$ cat src/rtl/dice_if_pkg.sv
// Shared types and constants for the image BRAM port scheduler.
// The frame FSM state and the word-to-byte address helper live here.
package dice_if_pkg;

  localparam int         ADDR_W     = 17;
  localparam int         BRAM_W     = 32;
  localparam int         BYTE_SHIFT = 2;
  localparam logic [3:0] WE_ALL     = 4'b1111;

  typedef enum logic [2:0] {
    ST_IDLE   = 3'd0,
    ST_GRAD   = 3'd1,
    ST_SWITCH = 3'd2,
    ST_GAMMA  = 3'd3,
    ST_DRAIN  = 3'd4
  } state_t;

  // 32-bit words: byte address is the word index shifted left by two.
  function automatic logic [BRAM_W-1:0] word_to_byte(input logic [ADDR_W-1:0] i_word);
    return {{(BRAM_W-ADDR_W-BYTE_SHIFT){1'b0}}, i_word, {BYTE_SHIFT{1'b0}}};
  endfunction

endpackage

$ cat src/rtl/bram_port_scheduler_if.sv
// Engine-side and BRAM-side signal bundle of the port scheduler.
// Handshake: a requester raises *_req and holds it (with its address) until the
// cycle it sees *_gnt; the access happens in the cycle where req and gnt are both high.
interface bram_port_scheduler_if;
  import dice_if_pkg::*;

  logic              frame_start;
  logic              grad_req;
  logic              grad_wr;
  logic [ADDR_W-1:0] grad_addr;
  logic              grad_done;
  logic              grad_gnt;
  logic              gamma_req;
  logic [ADDR_W-1:0] gamma_addr_ref;
  logic [ADDR_W-1:0] gamma_addr_def;
  logic              gamma_done;
  logic              gamma_gnt;
  logic              gamma_rvalid;
  logic              bram_en;
  logic [3:0]        bram_we;
  logic [BRAM_W-1:0] bram_addr_ref;
  logic [BRAM_W-1:0] bram_addr_def;
  logic              grad_phase;
  logic              frame_busy;
  logic              frame_done;
  logic [ADDR_W-1:0] wr_count;
  logic              err_overrun;
  logic              err_short;
  state_t            dbg_state;

  modport master (
    input  frame_start, grad_req, grad_wr, grad_addr, grad_done,
           gamma_req, gamma_addr_ref, gamma_addr_def, gamma_done,
    output grad_gnt, gamma_gnt, gamma_rvalid, bram_en, bram_we,
           bram_addr_ref, bram_addr_def, grad_phase, frame_busy,
           frame_done, wr_count, err_overrun, err_short, dbg_state
  );

  modport slave (
    output frame_start, grad_req, grad_wr, grad_addr, grad_done,
           gamma_req, gamma_addr_ref, gamma_addr_def, gamma_done,
    input  grad_gnt, gamma_gnt, gamma_rvalid, bram_en, bram_we,
           bram_addr_ref, bram_addr_def, grad_phase, frame_busy,
           frame_done, wr_count, err_overrun, err_short, dbg_state
  );

endinterface

$ cat src/rtl/rvalid_pipe.sv
// Read-valid tracker: one bit per granted read travels DEPTH stages and
// emerges as read-data-valid; o_empty is high when nothing is in flight.
module rvalid_pipe #(
  parameter int DEPTH = 3
) (
  input  logic clk,
  input  logic rst_n,
  input  logic i_valid,
  output logic o_valid,
  output logic o_empty
);

  logic [DEPTH-1:0] r_pipe;

  always_ff @(posedge clk or negedge rst_n) begin
    if (!rst_n) begin
      r_pipe <= '0;
    end else begin
      r_pipe <= {r_pipe[DEPTH-2:0], i_valid};
    end
  end

  assign o_valid = r_pipe[DEPTH-1];
  assign o_empty = ~|r_pipe;

endmodule

$ cat src/rtl/bram_port_scheduler.sv
// Frame scheduler sharing the image BRAM port: gradient writes first, then
// gamma ref/def reads, with registered BRAM controls and read-valid tracking.
module bram_port_scheduler
  import dice_if_pkg::*;
#(
  parameter int BRAM_LAT  = 2,
  parameter int PIX_COUNT = 76800
) (
  input  logic                   clock,
  input  logic                   resetn,
  bram_port_scheduler_if.master  bus
);

  localparam logic [ADDR_W-1:0] PIX_W = ADDR_W'(PIX_COUNT);

  state_t            r_state;
  state_t            w_state_nxt;

  logic              w_grad_gnt;
  logic              w_gamma_gnt;
  logic              w_frame_done;
  logic              w_wr_inc;
  logic [ADDR_W-1:0] w_wr_count_nxt;
  logic              w_rvalid;
  logic              w_pipe_empty;

  logic              r_bram_en;
  logic [3:0]        r_bram_we;
  logic [BRAM_W-1:0] r_addr_ref;
  logic [BRAM_W-1:0] r_addr_def;
  logic [ADDR_W-1:0] r_wr_count;
  logic              r_err_overrun;
  logic              r_err_short;

  always_ff @(posedge clock or negedge resetn) begin
    if (!resetn) begin
      r_state <= ST_IDLE;
    end else begin
      r_state <= w_state_nxt;
    end
  end

  always_comb begin
    w_state_nxt = r_state;
    case (r_state)
      ST_IDLE:   if (bus.frame_start) w_state_nxt = ST_GRAD;
      ST_GRAD:   if (bus.grad_done)   w_state_nxt = ST_SWITCH;
      ST_SWITCH:                      w_state_nxt = ST_GAMMA;
      ST_GAMMA:  if (bus.gamma_done)  w_state_nxt = ST_DRAIN;
      ST_DRAIN:  if (w_pipe_empty)    w_state_nxt = ST_IDLE;
      default:                        w_state_nxt = ST_IDLE;
    endcase
  end

  // Grants are combinational so a held request is accepted in its own cycle.
  always_comb begin
    w_grad_gnt   = 1'b0;
    w_gamma_gnt  = 1'b0;
    w_frame_done = 1'b0;
    case (r_state)
      ST_GRAD:  w_grad_gnt   = bus.grad_req;
      ST_GAMMA: w_gamma_gnt  = bus.gamma_req;
      ST_DRAIN: w_frame_done = w_pipe_empty;
      default: ;
    endcase
  end

  always_comb begin
    w_wr_inc       = w_grad_gnt & bus.grad_wr;
    w_wr_count_nxt = r_wr_count;
    if (w_wr_inc && (r_wr_count != '1)) begin
      w_wr_count_nxt = r_wr_count + ADDR_W'(1);
    end
  end

  always_ff @(posedge clock or negedge resetn) begin
    if (!resetn) begin
      r_bram_en     <= 1'b0;
      r_bram_we     <= '0;
      r_addr_ref    <= '0;
      r_addr_def    <= '0;
      r_wr_count    <= '0;
      r_err_overrun <= 1'b0;
      r_err_short   <= 1'b0;
    end else begin
      r_bram_en <= w_grad_gnt | w_gamma_gnt;
      r_bram_we <= w_wr_inc ? WE_ALL : 4'b0000;

      // Addresses only move on a grant; idle cycles leave the last value on the port.
      if (w_grad_gnt) begin
        r_addr_ref <= word_to_byte(bus.grad_addr);
      end else if (w_gamma_gnt) begin
        r_addr_ref <= word_to_byte(bus.gamma_addr_ref);
        r_addr_def <= word_to_byte(bus.gamma_addr_def);
      end

      if ((r_state == ST_IDLE) && bus.frame_start) begin
        r_wr_count <= '0;
      end else begin
        r_wr_count <= w_wr_count_nxt;
      end

      if (bus.frame_start && (r_state != ST_IDLE)) begin
        r_err_overrun <= 1'b1;
      end

      // The check includes a write granted in the same cycle as grad_done.
      if ((r_state == ST_GRAD) && bus.grad_done && (w_wr_count_nxt != PIX_W)) begin
        r_err_short <= 1'b1;
      end
    end
  end

  rvalid_pipe #(
    .DEPTH (BRAM_LAT + 1)
  ) u_rvalid_pipe (
    .clk     (clock),
    .rst_n   (resetn),
    .i_valid (w_gamma_gnt),
    .o_valid (w_rvalid),
    .o_empty (w_pipe_empty)
  );

  assign bus.grad_gnt      = w_grad_gnt;
  assign bus.gamma_gnt     = w_gamma_gnt;
  assign bus.gamma_rvalid  = w_rvalid;
  assign bus.bram_en       = r_bram_en;
  assign bus.bram_we       = r_bram_we;
  assign bus.bram_addr_ref = r_addr_ref;
  assign bus.bram_addr_def = r_addr_def;
  assign bus.grad_phase    = (r_state == ST_GRAD);
  assign bus.frame_busy    = (r_state != ST_IDLE);
  assign bus.frame_done    = w_frame_done;
  assign bus.wr_count      = r_wr_count;
  assign bus.err_overrun   = r_err_overrun;
  assign bus.err_short     = r_err_short;
  assign bus.dbg_state     = r_state;

endmodule

$ cat src/flat_wrapper.sv
// flat-port wrapper written by rule: the top's interface ports become plain ports
module bram_port_scheduler_flat import dice_if_pkg::*;
#(
  parameter int BRAM_LAT  = 2,
  parameter int PIX_COUNT = 76800
)
  (clock, resetn, bus_frame_start, bus_grad_req, bus_grad_wr, bus_grad_addr, bus_grad_done, bus_gamma_req, bus_gamma_addr_ref, bus_gamma_addr_def, bus_gamma_done, bus_grad_gnt, bus_gamma_gnt, bus_gamma_rvalid, bus_bram_en, bus_bram_we, bus_bram_addr_ref, bus_bram_addr_def, bus_grad_phase, bus_frame_busy, bus_frame_done, bus_wr_count, bus_err_overrun, bus_err_short, bus_dbg_state);
  bram_port_scheduler_if bus_i ();
  input  logic clock;
  input  logic resetn;
  input wire logic [$bits(bus_i.frame_start)-1:0] bus_frame_start;
  input wire logic [$bits(bus_i.grad_req)-1:0] bus_grad_req;
  input wire logic [$bits(bus_i.grad_wr)-1:0] bus_grad_wr;
  input wire logic [$bits(bus_i.grad_addr)-1:0] bus_grad_addr;
  input wire logic [$bits(bus_i.grad_done)-1:0] bus_grad_done;
  input wire logic [$bits(bus_i.gamma_req)-1:0] bus_gamma_req;
  input wire logic [$bits(bus_i.gamma_addr_ref)-1:0] bus_gamma_addr_ref;
  input wire logic [$bits(bus_i.gamma_addr_def)-1:0] bus_gamma_addr_def;
  input wire logic [$bits(bus_i.gamma_done)-1:0] bus_gamma_done;
  output wire logic [$bits(bus_i.grad_gnt)-1:0] bus_grad_gnt;
  output wire logic [$bits(bus_i.gamma_gnt)-1:0] bus_gamma_gnt;
  output wire logic [$bits(bus_i.gamma_rvalid)-1:0] bus_gamma_rvalid;
  output wire logic [$bits(bus_i.bram_en)-1:0] bus_bram_en;
  output wire logic [$bits(bus_i.bram_we)-1:0] bus_bram_we;
  output wire logic [$bits(bus_i.bram_addr_ref)-1:0] bus_bram_addr_ref;
  output wire logic [$bits(bus_i.bram_addr_def)-1:0] bus_bram_addr_def;
  output wire logic [$bits(bus_i.grad_phase)-1:0] bus_grad_phase;
  output wire logic [$bits(bus_i.frame_busy)-1:0] bus_frame_busy;
  output wire logic [$bits(bus_i.frame_done)-1:0] bus_frame_done;
  output wire logic [$bits(bus_i.wr_count)-1:0] bus_wr_count;
  output wire logic [$bits(bus_i.err_overrun)-1:0] bus_err_overrun;
  output wire logic [$bits(bus_i.err_short)-1:0] bus_err_short;
  output wire logic [$bits(bus_i.dbg_state)-1:0] bus_dbg_state;
  assign bus_i.frame_start = bus_frame_start;
  assign bus_i.grad_req = bus_grad_req;
  assign bus_i.grad_wr = bus_grad_wr;
  assign bus_i.grad_addr = bus_grad_addr;
  assign bus_i.grad_done = bus_grad_done;
  assign bus_i.gamma_req = bus_gamma_req;
  assign bus_i.gamma_addr_ref = bus_gamma_addr_ref;
  assign bus_i.gamma_addr_def = bus_gamma_addr_def;
  assign bus_i.gamma_done = bus_gamma_done;
  assign bus_grad_gnt = bus_i.grad_gnt;
  assign bus_gamma_gnt = bus_i.gamma_gnt;
  assign bus_gamma_rvalid = bus_i.gamma_rvalid;
  assign bus_bram_en = bus_i.bram_en;
  assign bus_bram_we = bus_i.bram_we;
  assign bus_bram_addr_ref = bus_i.bram_addr_ref;
  assign bus_bram_addr_def = bus_i.bram_addr_def;
  assign bus_grad_phase = bus_i.grad_phase;
  assign bus_frame_busy = bus_i.frame_busy;
  assign bus_frame_done = bus_i.frame_done;
  assign bus_wr_count = bus_i.wr_count;
  assign bus_err_overrun = bus_i.err_overrun;
  assign bus_err_short = bus_i.err_short;
  assign bus_dbg_state = bus_i.dbg_state;
  bram_port_scheduler #(.BRAM_LAT(BRAM_LAT), .PIX_COUNT(PIX_COUNT)) u_core (.clock(clock), .resetn(resetn), .bus(bus_i));
endmodule
$ cat config.mk
export PLATFORM = asap7
export DESIGN_NAME = bram_port_scheduler_flat
export DESIGN_NICKNAME = d
export VERILOG_FILES = /design/src/rtl/dice_if_pkg.sv /design/src/rtl/bram_port_scheduler_if.sv /design/src/rtl/rvalid_pipe.sv /design/src/rtl/bram_port_scheduler.sv /design/src/flat_wrapper.sv
export SDC_FILE = /design/constraint.sdc
export NUM_CORES = 1
export LEC_CHECK = 0
export BUFFER_PORTS_ARGS = -buffer_cell BUFx3_ASAP7_75t_R
export CORE_ASPECT_RATIO = 0.5
export CORE_MARGIN = 1
export CORE_UTILIZATION = 50
export CORNER = WC
export DETAILED_ROUTE_END_ITERATION = 8
export PLACE_DENSITY = 0.8
export SLEW_MARGIN = 5
export SYNTH_ARGS = -nofsm -noshare
export SYNTH_HDL_FRONTEND = slang
export SYNTH_SLANG_ARGS = --single-unit
$ cat constraint.sdc
# times in ps, capacitances in fF
create_clock -name clock -period 1042 [get_ports clock]
set_input_delay 260.5 -clock clock [delete_from_list [all_inputs] [get_ports clock]]
set_output_delay 260.5 -clock clock [all_outputs]
set_load 0.5 [all_outputs]
# Word-level counts from Yosys, hierarchy flattened
# Cells that the tools add are included.
[word_totals]
register_bits = 79
input_bits = 59
elab_cells = 48
[op_classes]
add_sub_neg = 1
eq_ne = 10
muxes = 13
bitwise = 3
n_reduce_logical = 12
[op_table]
columns = ["cell", "count"]
rows = [
  ["two-way mux 32 bit", 2],
  ["two-way mux 17 bit", 2],
  ["!= test 17 bit, second input constant", 2],
  ["adder 17 x 1 -> 17 bit, second input constant", 1],
  ["case mux 3 bit (5 select lines)", 1],
  ["two-way mux 3 bit", 4],
  ["!= test 2 bit, second input constant", 4],
  ["== test 3 x 2 -> 1 bit, second input constant", 2],
  ["logical AND 1 bit", 5],
  ["two-way mux 4 bit", 1],
  ["AND reduction 4 bit", 1],
  ["== test 3 x 1 -> 1 bit, second input constant", 1],
  ["== test 3 bit, second input constant", 1],
  ["zero test 3 bit", 1],
  ["two-way mux 1 bit", 3],
  ["nonzero test 3 bit", 1],
  ["OR reduction 3 bit", 1],
  ["AND reduction 2 bit", 1],
  ["nonzero test 2 bit", 1],
  ["AND 1 bit", 1],
  ["zero test 1 bit", 1],
  ["inverter 1 bit", 1],
  ["OR 1 bit", 1],
]

# Longest topological paths before layout
# Gate-level depths: netlist of the first run.
[logic_depth]
depth_word = 7
mapped_depth = 10
mapped_depth_nobuf = 8

# Cells and area by module
# A second synthesis of the first run with hierarchy kept.
[unflattened]
hier_cells = 387
hier_area_um2 = 49.485
[by_module_without_submodules]
columns = ["module", "n_inst", "cells_per_inst", "area_per_inst_um2"]
rows = [
  ["bram_port_scheduler", 1, 379, 48.070],
  ["rvalid_pipe", 1, 8, 1.414],
]

# Worst setup path before layout of the first run
# No wires, ideal clock.
[synth_path]
path_kind = "input-to-output"
from = "input port bus_gamma_req"
to = "output port bus_gamma_gnt"
t_arrival_ps = 398.2
setup_slack_ps = 383.3
stages = 3
n_path_buf = 1
cell_sequence = "NAND2x1 INVx2 BUFx2"
[synth_between]
elab_chain_len = 1
[synth_rtl]
columns = ["element", "line", "source"]
rows = [
  ["from (decl)", "flat_wrapper.sv:16", "input wire logic [$bits(bus_i.gamma_req)-1:0] bus_gamma_req;"],
  ["two-way mux 1 bit", "bram_port_scheduler.sv:60", "case (r_state)"],
  ["to (decl)", "flat_wrapper.sv:21", "output wire logic [$bits(bus_i.gamma_gnt)-1:0] bus_gamma_gnt;"],
]
# Every way passes these cells.

# Final worst setup path of the first run
[layout_path]
from = "register u_core.r_state[1] (netlist: u_core.bus.dbg_state[1])"
to = "output port bus_gamma_gnt"
[layout_between]
elab_chain_len = 2
[layout_rtl]
columns = ["element", "line", "source"]
rows = [
  ["from (decl)", "bram_port_scheduler.sv:16", "state_t r_state;"],
  ["from (signal assigned)", "bram_port_scheduler.sv:39", "r_state <= w_state_nxt;"],
  ["== test 3 x 2 -> 1 bit", "bram_port_scheduler.sv:60", ""],
  ["two-way mux 1 bit", "bram_port_scheduler.sv:60", ""],
]
# Every way passes these cells.

==> results of run 1 <==
[stage by stage]
stage	utilization	total power, W	instances
floorplan	-	0.000163	468
CTS	0.673	0.000242	608
finish	0.673	0.000240	608
global placement	0.654	0.000200	593
detailed placement	0.654	0.000201	593
global route	0.673	0.000250	608
[power by group through the flow]
stage          logic [W]  registers, W  clock network [W]
2_1_floorplan  0.0000798     0.0000833                  0
5_1_grt         0.000121     0.0000858          0.0000430
3_3_place_gp    0.000114     0.0000854                  0
3_5_place_dp    0.000115     0.0000856                  0
6_report        0.000115     0.0000845          0.0000408
4_1_cts         0.000116     0.0000845          0.0000414
[flip-flops by register name, summed over array words and instances (netlist names)]
name                         flops
u_core.bus.bram_en               1
u_core.bus.dbg_state             3
u_core.u_rvalid_pipe.r_pipe      3
u_core.bus.err_overrun           1
u_core.bus.bram_addr_def        17
u_core.bus.bram_addr_ref        17
u_core.bus.wr_count             17
u_core.bus.bram_we               1
u_core.bus.err_short             1
[area by class of cell]
type                       count  area share
sequential                    61       0.366
clock buffer                  15      0.0272
multi-input combinational    180       0.287
timing repair buffer         128       0.176
inverter                      83      0.0578
tie                           91      0.0629
tap                           50      0.0230
[synth_stat cells]
| cell | instances | area share |
|---|---|---|
| AND2x2 | 11 | 0.020 |
| AND3x1 | 28 | 0.050 |
| AND4x1 | 1 | 0.0021 |
| AND5x1 | 1 | 0.0024 |
| AO21x1 | 24 | 0.043 |
| AO32x1 | 1 | 0.0024 |
| AOI21x1 | 4 | 0.0095 |
| BUFx2 | 49 | 0.073 |
| BUFx3 | 2 | 0.0036 |
| BUFx6f | 2 | 0.0059 |
| DFFASRHQNx1 | 61 | 0.47 |
| INVx1 | 81 | 0.072 |
| INVx2 | 2 | 0.0024 |
| NAND2x1 | 25 | 0.045 |
| NAND3x1 | 1 | 0.0033 |
| NOR2x1 | 3 | 0.0053 |
| NOR3x1 | 1 | 0.0033 |
| OA211x2 | 19 | 0.045 |
| OA21x2 | 23 | 0.048 |
| OA31x2 | 1 | 0.0045 |
| OAI21x1 | 3 | 0.0071 |
| OAI22x1 | 1 | 0.0030 |
| OR2x2 | 4 | 0.0071 |
| OR3x1 | 8 | 0.014 |
| OR3x2 | 2 | 0.0042 |
| OR4x1 | 5 | 0.010 |
| OR4x2 | 2 | 0.0048 |
| OR5x1 | 2 | 0.0048 |
| OR5x2 | 1 | 0.0027 |
| TIEHIx1 | 1 | 0.00089 |
| TIELOx1 | 1 | 0.00089 |
| XNOR2x2 | 9 | 0.029 |
[cell usage in the layout (no fill, tap or decap), drive strengths merged]
cell type  netlist  final
AND2            11     11
AND3            28     28
AND4             1      1
AND5             1      1
AO21            24     24
AO32             1      1
AOI21            4      4
BUF             53    143
DFFASRHQN       61     61
INV             83     83
NAND2           25     25
NAND3            1      1
NOR2             3      3
NOR3             1      1
OA21            23     23
OA211           19     19
OA31             1      1
OAI21            3      3
OAI22            1      1
OR2              4      4
OR3             10     10
OR4              7      7
OR5              3      3
TIEHI            1     61
TIELO            1     30
XNOR2            9      9
[critical path, stage by stage (launching register included)]
cell,delay [ps]
DFFASRHQNx1,129
INVx1,46
AND3x1,127
NAND2x1,127
INVx2,35
BUFx3,33
[final timing paths]
kind                       cells after the start  slack, ps                                      from                                  endpoint
setup / recovery                               5        190       u_core.bus.dbg_state[1]$_DFFE_PN0P_                             bus_gamma_gnt
hold / removal                                 1         74  u_core.u_rvalid_pipe.r_pipe[0]$_DFF_PN0_  u_core.u_rvalid_pipe.r_pipe[1]$_DFF_PN0_
setup reg to reg                               9        280       u_core.bus.dbg_state[1]$_DFFE_PN0P_   u_core.bus.bram_addr_ref[9]$_DFFE_PN0P_
hold reg to reg                                1         74  u_core.u_rvalid_pipe.r_pipe[0]$_DFF_PN0_  u_core.u_rvalid_pipe.r_pipe[1]$_DFF_PN0_
max in group asynchronous                      2        666                                    resetn          u_core.bus.wr_count[4]$_DFF_PN0_
min in group asynchronous                      1        191                                    resetn  u_core.bus.bram_addr_ref[10]$_DFFE_PN0P_
[cells by family after synthesis]
kind of cell,Yosys count
XOR/XNOR,9
buffers and inverters,136
AND/OR/NAND/NOR,95
AO/OA/AOI/OAI,76
other,2
flip-flops,61
[per-layer routing]
metal  routed length, um  up-vias  part of all wire  GRT usage
M4                   117      109              0.12     0.0494
M7                     0        -                 0          0
M6                     0        0                 0          0
M1                     -     1427                 -          -
M2                   349     1886              0.34      0.179
M3                   463      277              0.46      0.164
M5                    84        0             0.083     0.0393
==> flow_summary_export.csv, run 1 <==
group,metric,value,unit
sta,hold_viol,0,
global_route,grt_pass1_wl,1590,um
synthesis,synth_seq_cells,61,
finish,multiInputGateArea,18.2,sq um
synthesis,synth-xor-area-share,0.0294,
sta,fin_hold_ws,73.8,ps
setup_path,crit_required,782,ps
sta,setup_ws,190,ps
route,ant_nets,0,
cts,cts_max_level,3,
cts,clock_path_buffers,2,
route,initialDrtViolationCount,101,
route,drt-total-wl,1020,um
floorplanning,initial_core_util,0.522,
power_and_ir_drop,p_sw,0.0000739,W
cts,ctsHoldBuffers,0,
synthesis,ys_types,32,
power_and_ir_drop,p_seq_frac,0.352,
placed_design,hpwl,791,um
run,drv_cap,0,
global_route,track_usage,0.0875,
sta,layout_worst_path_cycle_share,0.818,
finish,design_area,63.3,sq um
route,routed-via-count,3699,
setup_path,cp-end-kind,"output pin",
sta,slew-limit-headroom,0.325,
setup_path,crit_arrival,592,ps
route,wl_per_cell,1.67,um
sta,setup_viol,0,
finish,seq_area,23.1,sq um
global_route,grt-ovfl-total,0,
floorplanning,die_h,9.01,um
placed_design,port_buffers,125,
sta,min_period,852,ps
route,via_per_inst,6.08,
power_and_ir_drop,clock_power_share,0.170,
sta,max_freq,1.17,GHz
finish,nFillCells,536,
route,drc,0,
sta,rsz0062_at_grt,"false",
synthesis,ys_warn_count,1,
setup_path,path_max_fanout,20,
synthesis,synth_compound_area_frac,0.162,
cts,clkLatencyLatePin,88,ps
synthesis,synth-simple-area-share,0.179,
placed_design,place.gp.congestion,0.577,
cts,cts_resized,0,
setup_path,critPathLaunchType,"register",
setup_path,critPathKind,"reg2out",
cts,root_buffer,"BUFx4",
synthesis,yosys.area_share.adder,0,
finish,fin_nets,613,
finish,area_growth,28.9,%
route,drt_first_pass_iters,2,
floorplanning,row_count,25,
power_and_ir_drop,power_density,3800,nW/um^2
floorplanning,die_w,16.0,um
floorplanning,dieArea,144,sq um
floorplanning,ios,156,
sta,slew_violations,0,
finish,drive_gt1_frac,0.389,
synthesis,avgSynthCellArea,0.129,sq um
cts,clk_pin_slew_worst_paths,30,ps
sta,worst_pin_slew,216,ps
power_and_ir_drop,power.internal,0.000166,W
cts,cts_setup_buffers,0,
power_and_ir_drop,irDropWorstVdd,0.930,mV
placed_design,place_area,61.5,sq um
power_and_ir_drop,swShare,0.308,
power_and_ir_drop,leakagePower,685,nW
synthesis,synth_comb_area_leader,"simple AND/OR/NAND/NOR gates",
cts,cts_tree,"built",
hold_path,hold_class,"reg2reg",
synthesis,synthesis.area,49.1,sq um
power_and_ir_drop,combPwrFrac,0.478,
synthesis,synth_cells,379,
cts,numCtsBuffers,9,
floorplanning,core-area,94.0,sq um
status,status,"complete, no violations",
cts,cts_sinks,61,
finish,diodes,0,
synthesis,yosysSeqAreaShare,0.471,
sta,skew,5.29,ps
global_route,grt_max_degree,37,
placed_design,dp_slack,285,ps
sta,fin_setup_tns,0,ps
global_route,grt_pass1_vias,3497,
Note: power is estimated with default switching activity, not from simulation.
==> run 2, diff against run 1 <==
Clock period 1042 ps to 870 ps, I/O delays scaled along.
==> run 2 against run 1 <==
  * Power grew 21%
  * Critical path type unchanged
  * First-iteration DRC count shrank 19%
  * Register-to-register slack lost 8 ps
  * Die area is the same
  * Utilization grew 0.28 points
  * Count of clock-buffer cells in the layout shrank 2
  * Sequential power grew 20%
  * Non-clock buffer count grew 2
  * Global-route usage grew 0.37 points
  * Via count grew 2.8%
  * Setup slack gained 33 ps
  * Sequential share of layout area shrank 0.15 points
==> flow_summary_export.csv, run 2 (same netlist as run 1, synthesis figures left out) <==
group,metric,value,unit
status,status,"complete, no violations",
cts,numCtsBuffers,9,
placed_design,dp_slack,260,ps
sta,fin_setup_tns,0,ps
global_route,grt_max_degree,46,
placed_design,hpwl,826,um
floorplanning,dieArea,144,sq um
route,ant_nets,0,
setup_path,cp-end-kind,"output pin",
route,wl_per_cell,1.72,um
floorplanning,ios,156,
power_and_ir_drop,leakagePower,690,nW
placed_design,port_buffers,125,
sta,layout_worst_path_cycle_share,0.745,
route,routed-via-count,3801,
sta,slew-limit-headroom,0.343,
finish,area_growth,29.4,%
run,drv_cap,0,
sta,hold_viol,0,
floorplanning,core-area,94.0,sq um
route,initialDrtViolationCount,82,
power_and_ir_drop,power,0.000291,W
route,drc,0,
global_route,grt_pass1_wl,1660,um
cts,cts_tree,"built",
sta,worst_pin_slew,210,ps
finish,nFillCells,555,
setup_path,crit_required,653,ps
route,via_per_inst,6.23,
sta,skew,5.23,ps
sta,setup_ws,222,ps
setup_path,crit_arrival,430,ps
hold_path,hold_class,"reg2reg",
sta,max_freq,1.54,GHz
cts,clk_pin_slew_worst_paths,30,ps
power_and_ir_drop,power_density,4590,nW/um^2
setup_path,r2r_start,"u_core.bus.wr_count[1]$_DFF_PN0_",
floorplanning,row_count,25,
finish,fin_nets,615,
cts,cts_max_level,3,
cts,cts_setup_buffers,0,
setup_path,critPathLaunch,"u_core.bus.dbg_state[1]$_DFFE_PN0P_",
sta,slew_violations,0,
cts,root_buffer,"BUFx4",
finish,drive_gt1_frac,0.391,
setup_path,critPathLaunchType,"register",
route,drt-total-wl,1050,um
global_route,grt-ovfl-total,0,
sta,min_period,648,ps
cts,clock_path_buffers,2,
finish,mostFrequentLayoutCells,"BUFx3 (125), INVx1 (81), DFFASRHQNx1 (61), TIEHIx1 (61), TIELOx1 (30)",
global_route,grt_pass1_vias,3557,
placed_design,place.gp.congestion,0.569,
cts,clkLatencyLatePin,89,ps
power_and_ir_drop,irDropWorstVdd,1.20,mV
setup_path,rrSetupSlack,272,ps
floorplanning,die_w,16.0,um
sta,setup_viol,0,
route,drt_first_pass_iters,3,
floorplanning,die_h,9.01,um
cts,cts_resized,0,
floorplanning,initial_core_util,0.522,
finish,diodes,0,
cts,cts_sinks,61,
setup_path,critPathKind,"reg2out",
cts,ctsHoldBuffers,0,
setup_path,path_max_fanout,10,
hold_path,hold_start,"u_core.u_rvalid_pipe.r_pipe[1]$_DFF_PN0_",
finish,final_common_cell,"BUFx3",
sta,rsz0062_at_grt,"false",
global_route,track_usage,0.0912,
-- run 2: cell count changes in the layout (fill, tap and decap cells not counted), sizes merged --
cell / change
INV: +2
-- run 2: metrics by stage --
stage,std cells,utilization,hold slack [ps],area [sq um]
final,610,0.676,71.2,63.5
after global routing,610,0.676,73.4,63.5
after CTS,610,0.676,71.2,63.5
after detailed placement,595,0.656,76.0,61.7
after global placement,595,0.656,73.7,61.7
after floorplan,468,-,73.0,53.0
-- run 2: cell type report --
| type | count | area (sq um) | area share |
|---|---|---|---|
| sequential | 61 | 23.1 | 0.364 |
| multi-input combinational | 180 | 18.2 | 0.286 |
| timing repair buffer | 130 | 11.3 | 0.178 |
| tie | 91 | 3.98 | 0.0627 |
| inverter | 83 | 3.66 | 0.0576 |
| clock buffer | 13 | 1.68 | 0.0264 |
| tap | 50 | 1.46 | 0.0230 |
| clock inverter | 2 | 0.160 | 0.00252 |
-- run 2: report_power, final --
group          internal [W]  switching, W
clock             0.0000288     0.0000230
sequential        0.0000889     0.0000123
combinational     0.0000820     0.0000557
-- run 2: path summary, 6_finish.rpt --
kind	depth (start not counted)	endpoint
max in group asynchronous	2	u_core.bus.err_overrun$_DFFE_PN0P_
min in group asynchronous	1	u_core.bus.bram_addr_ref[17]$_DFFE_PN0P_
worst max-delay path	5	bus_gamma_gnt
worst max register to register	7	u_core.bus.err_short$_DFFE_PN0P_
worst min register to register	1	u_core.u_rvalid_pipe.r_pipe[2]$_DFF_PN0_
worst min-delay path	1	u_core.u_rvalid_pipe.r_pipe[2]$_DFF_PN0_
-- run 2: critical path, cell delays in order, from the launching register on --
cell	delay (ps)
DFFASRHQNx1	129
INVx1	47
AND3x1	61
NAND2x1	26
INVx2	38
BUFx3	38
-- run 2: routing by layer --
metal / GRT usage / vias up / routed length (um)
M1: - / 1431 / -
M2: 0.180 / 1963 / 345
M3: 0.176 / 301 / 489
M4: 0.0494 / 106 / 131
M5: 0.0447 / 0 / 85
M6: 0 / 0 / 0
M7: 0 / - / 0
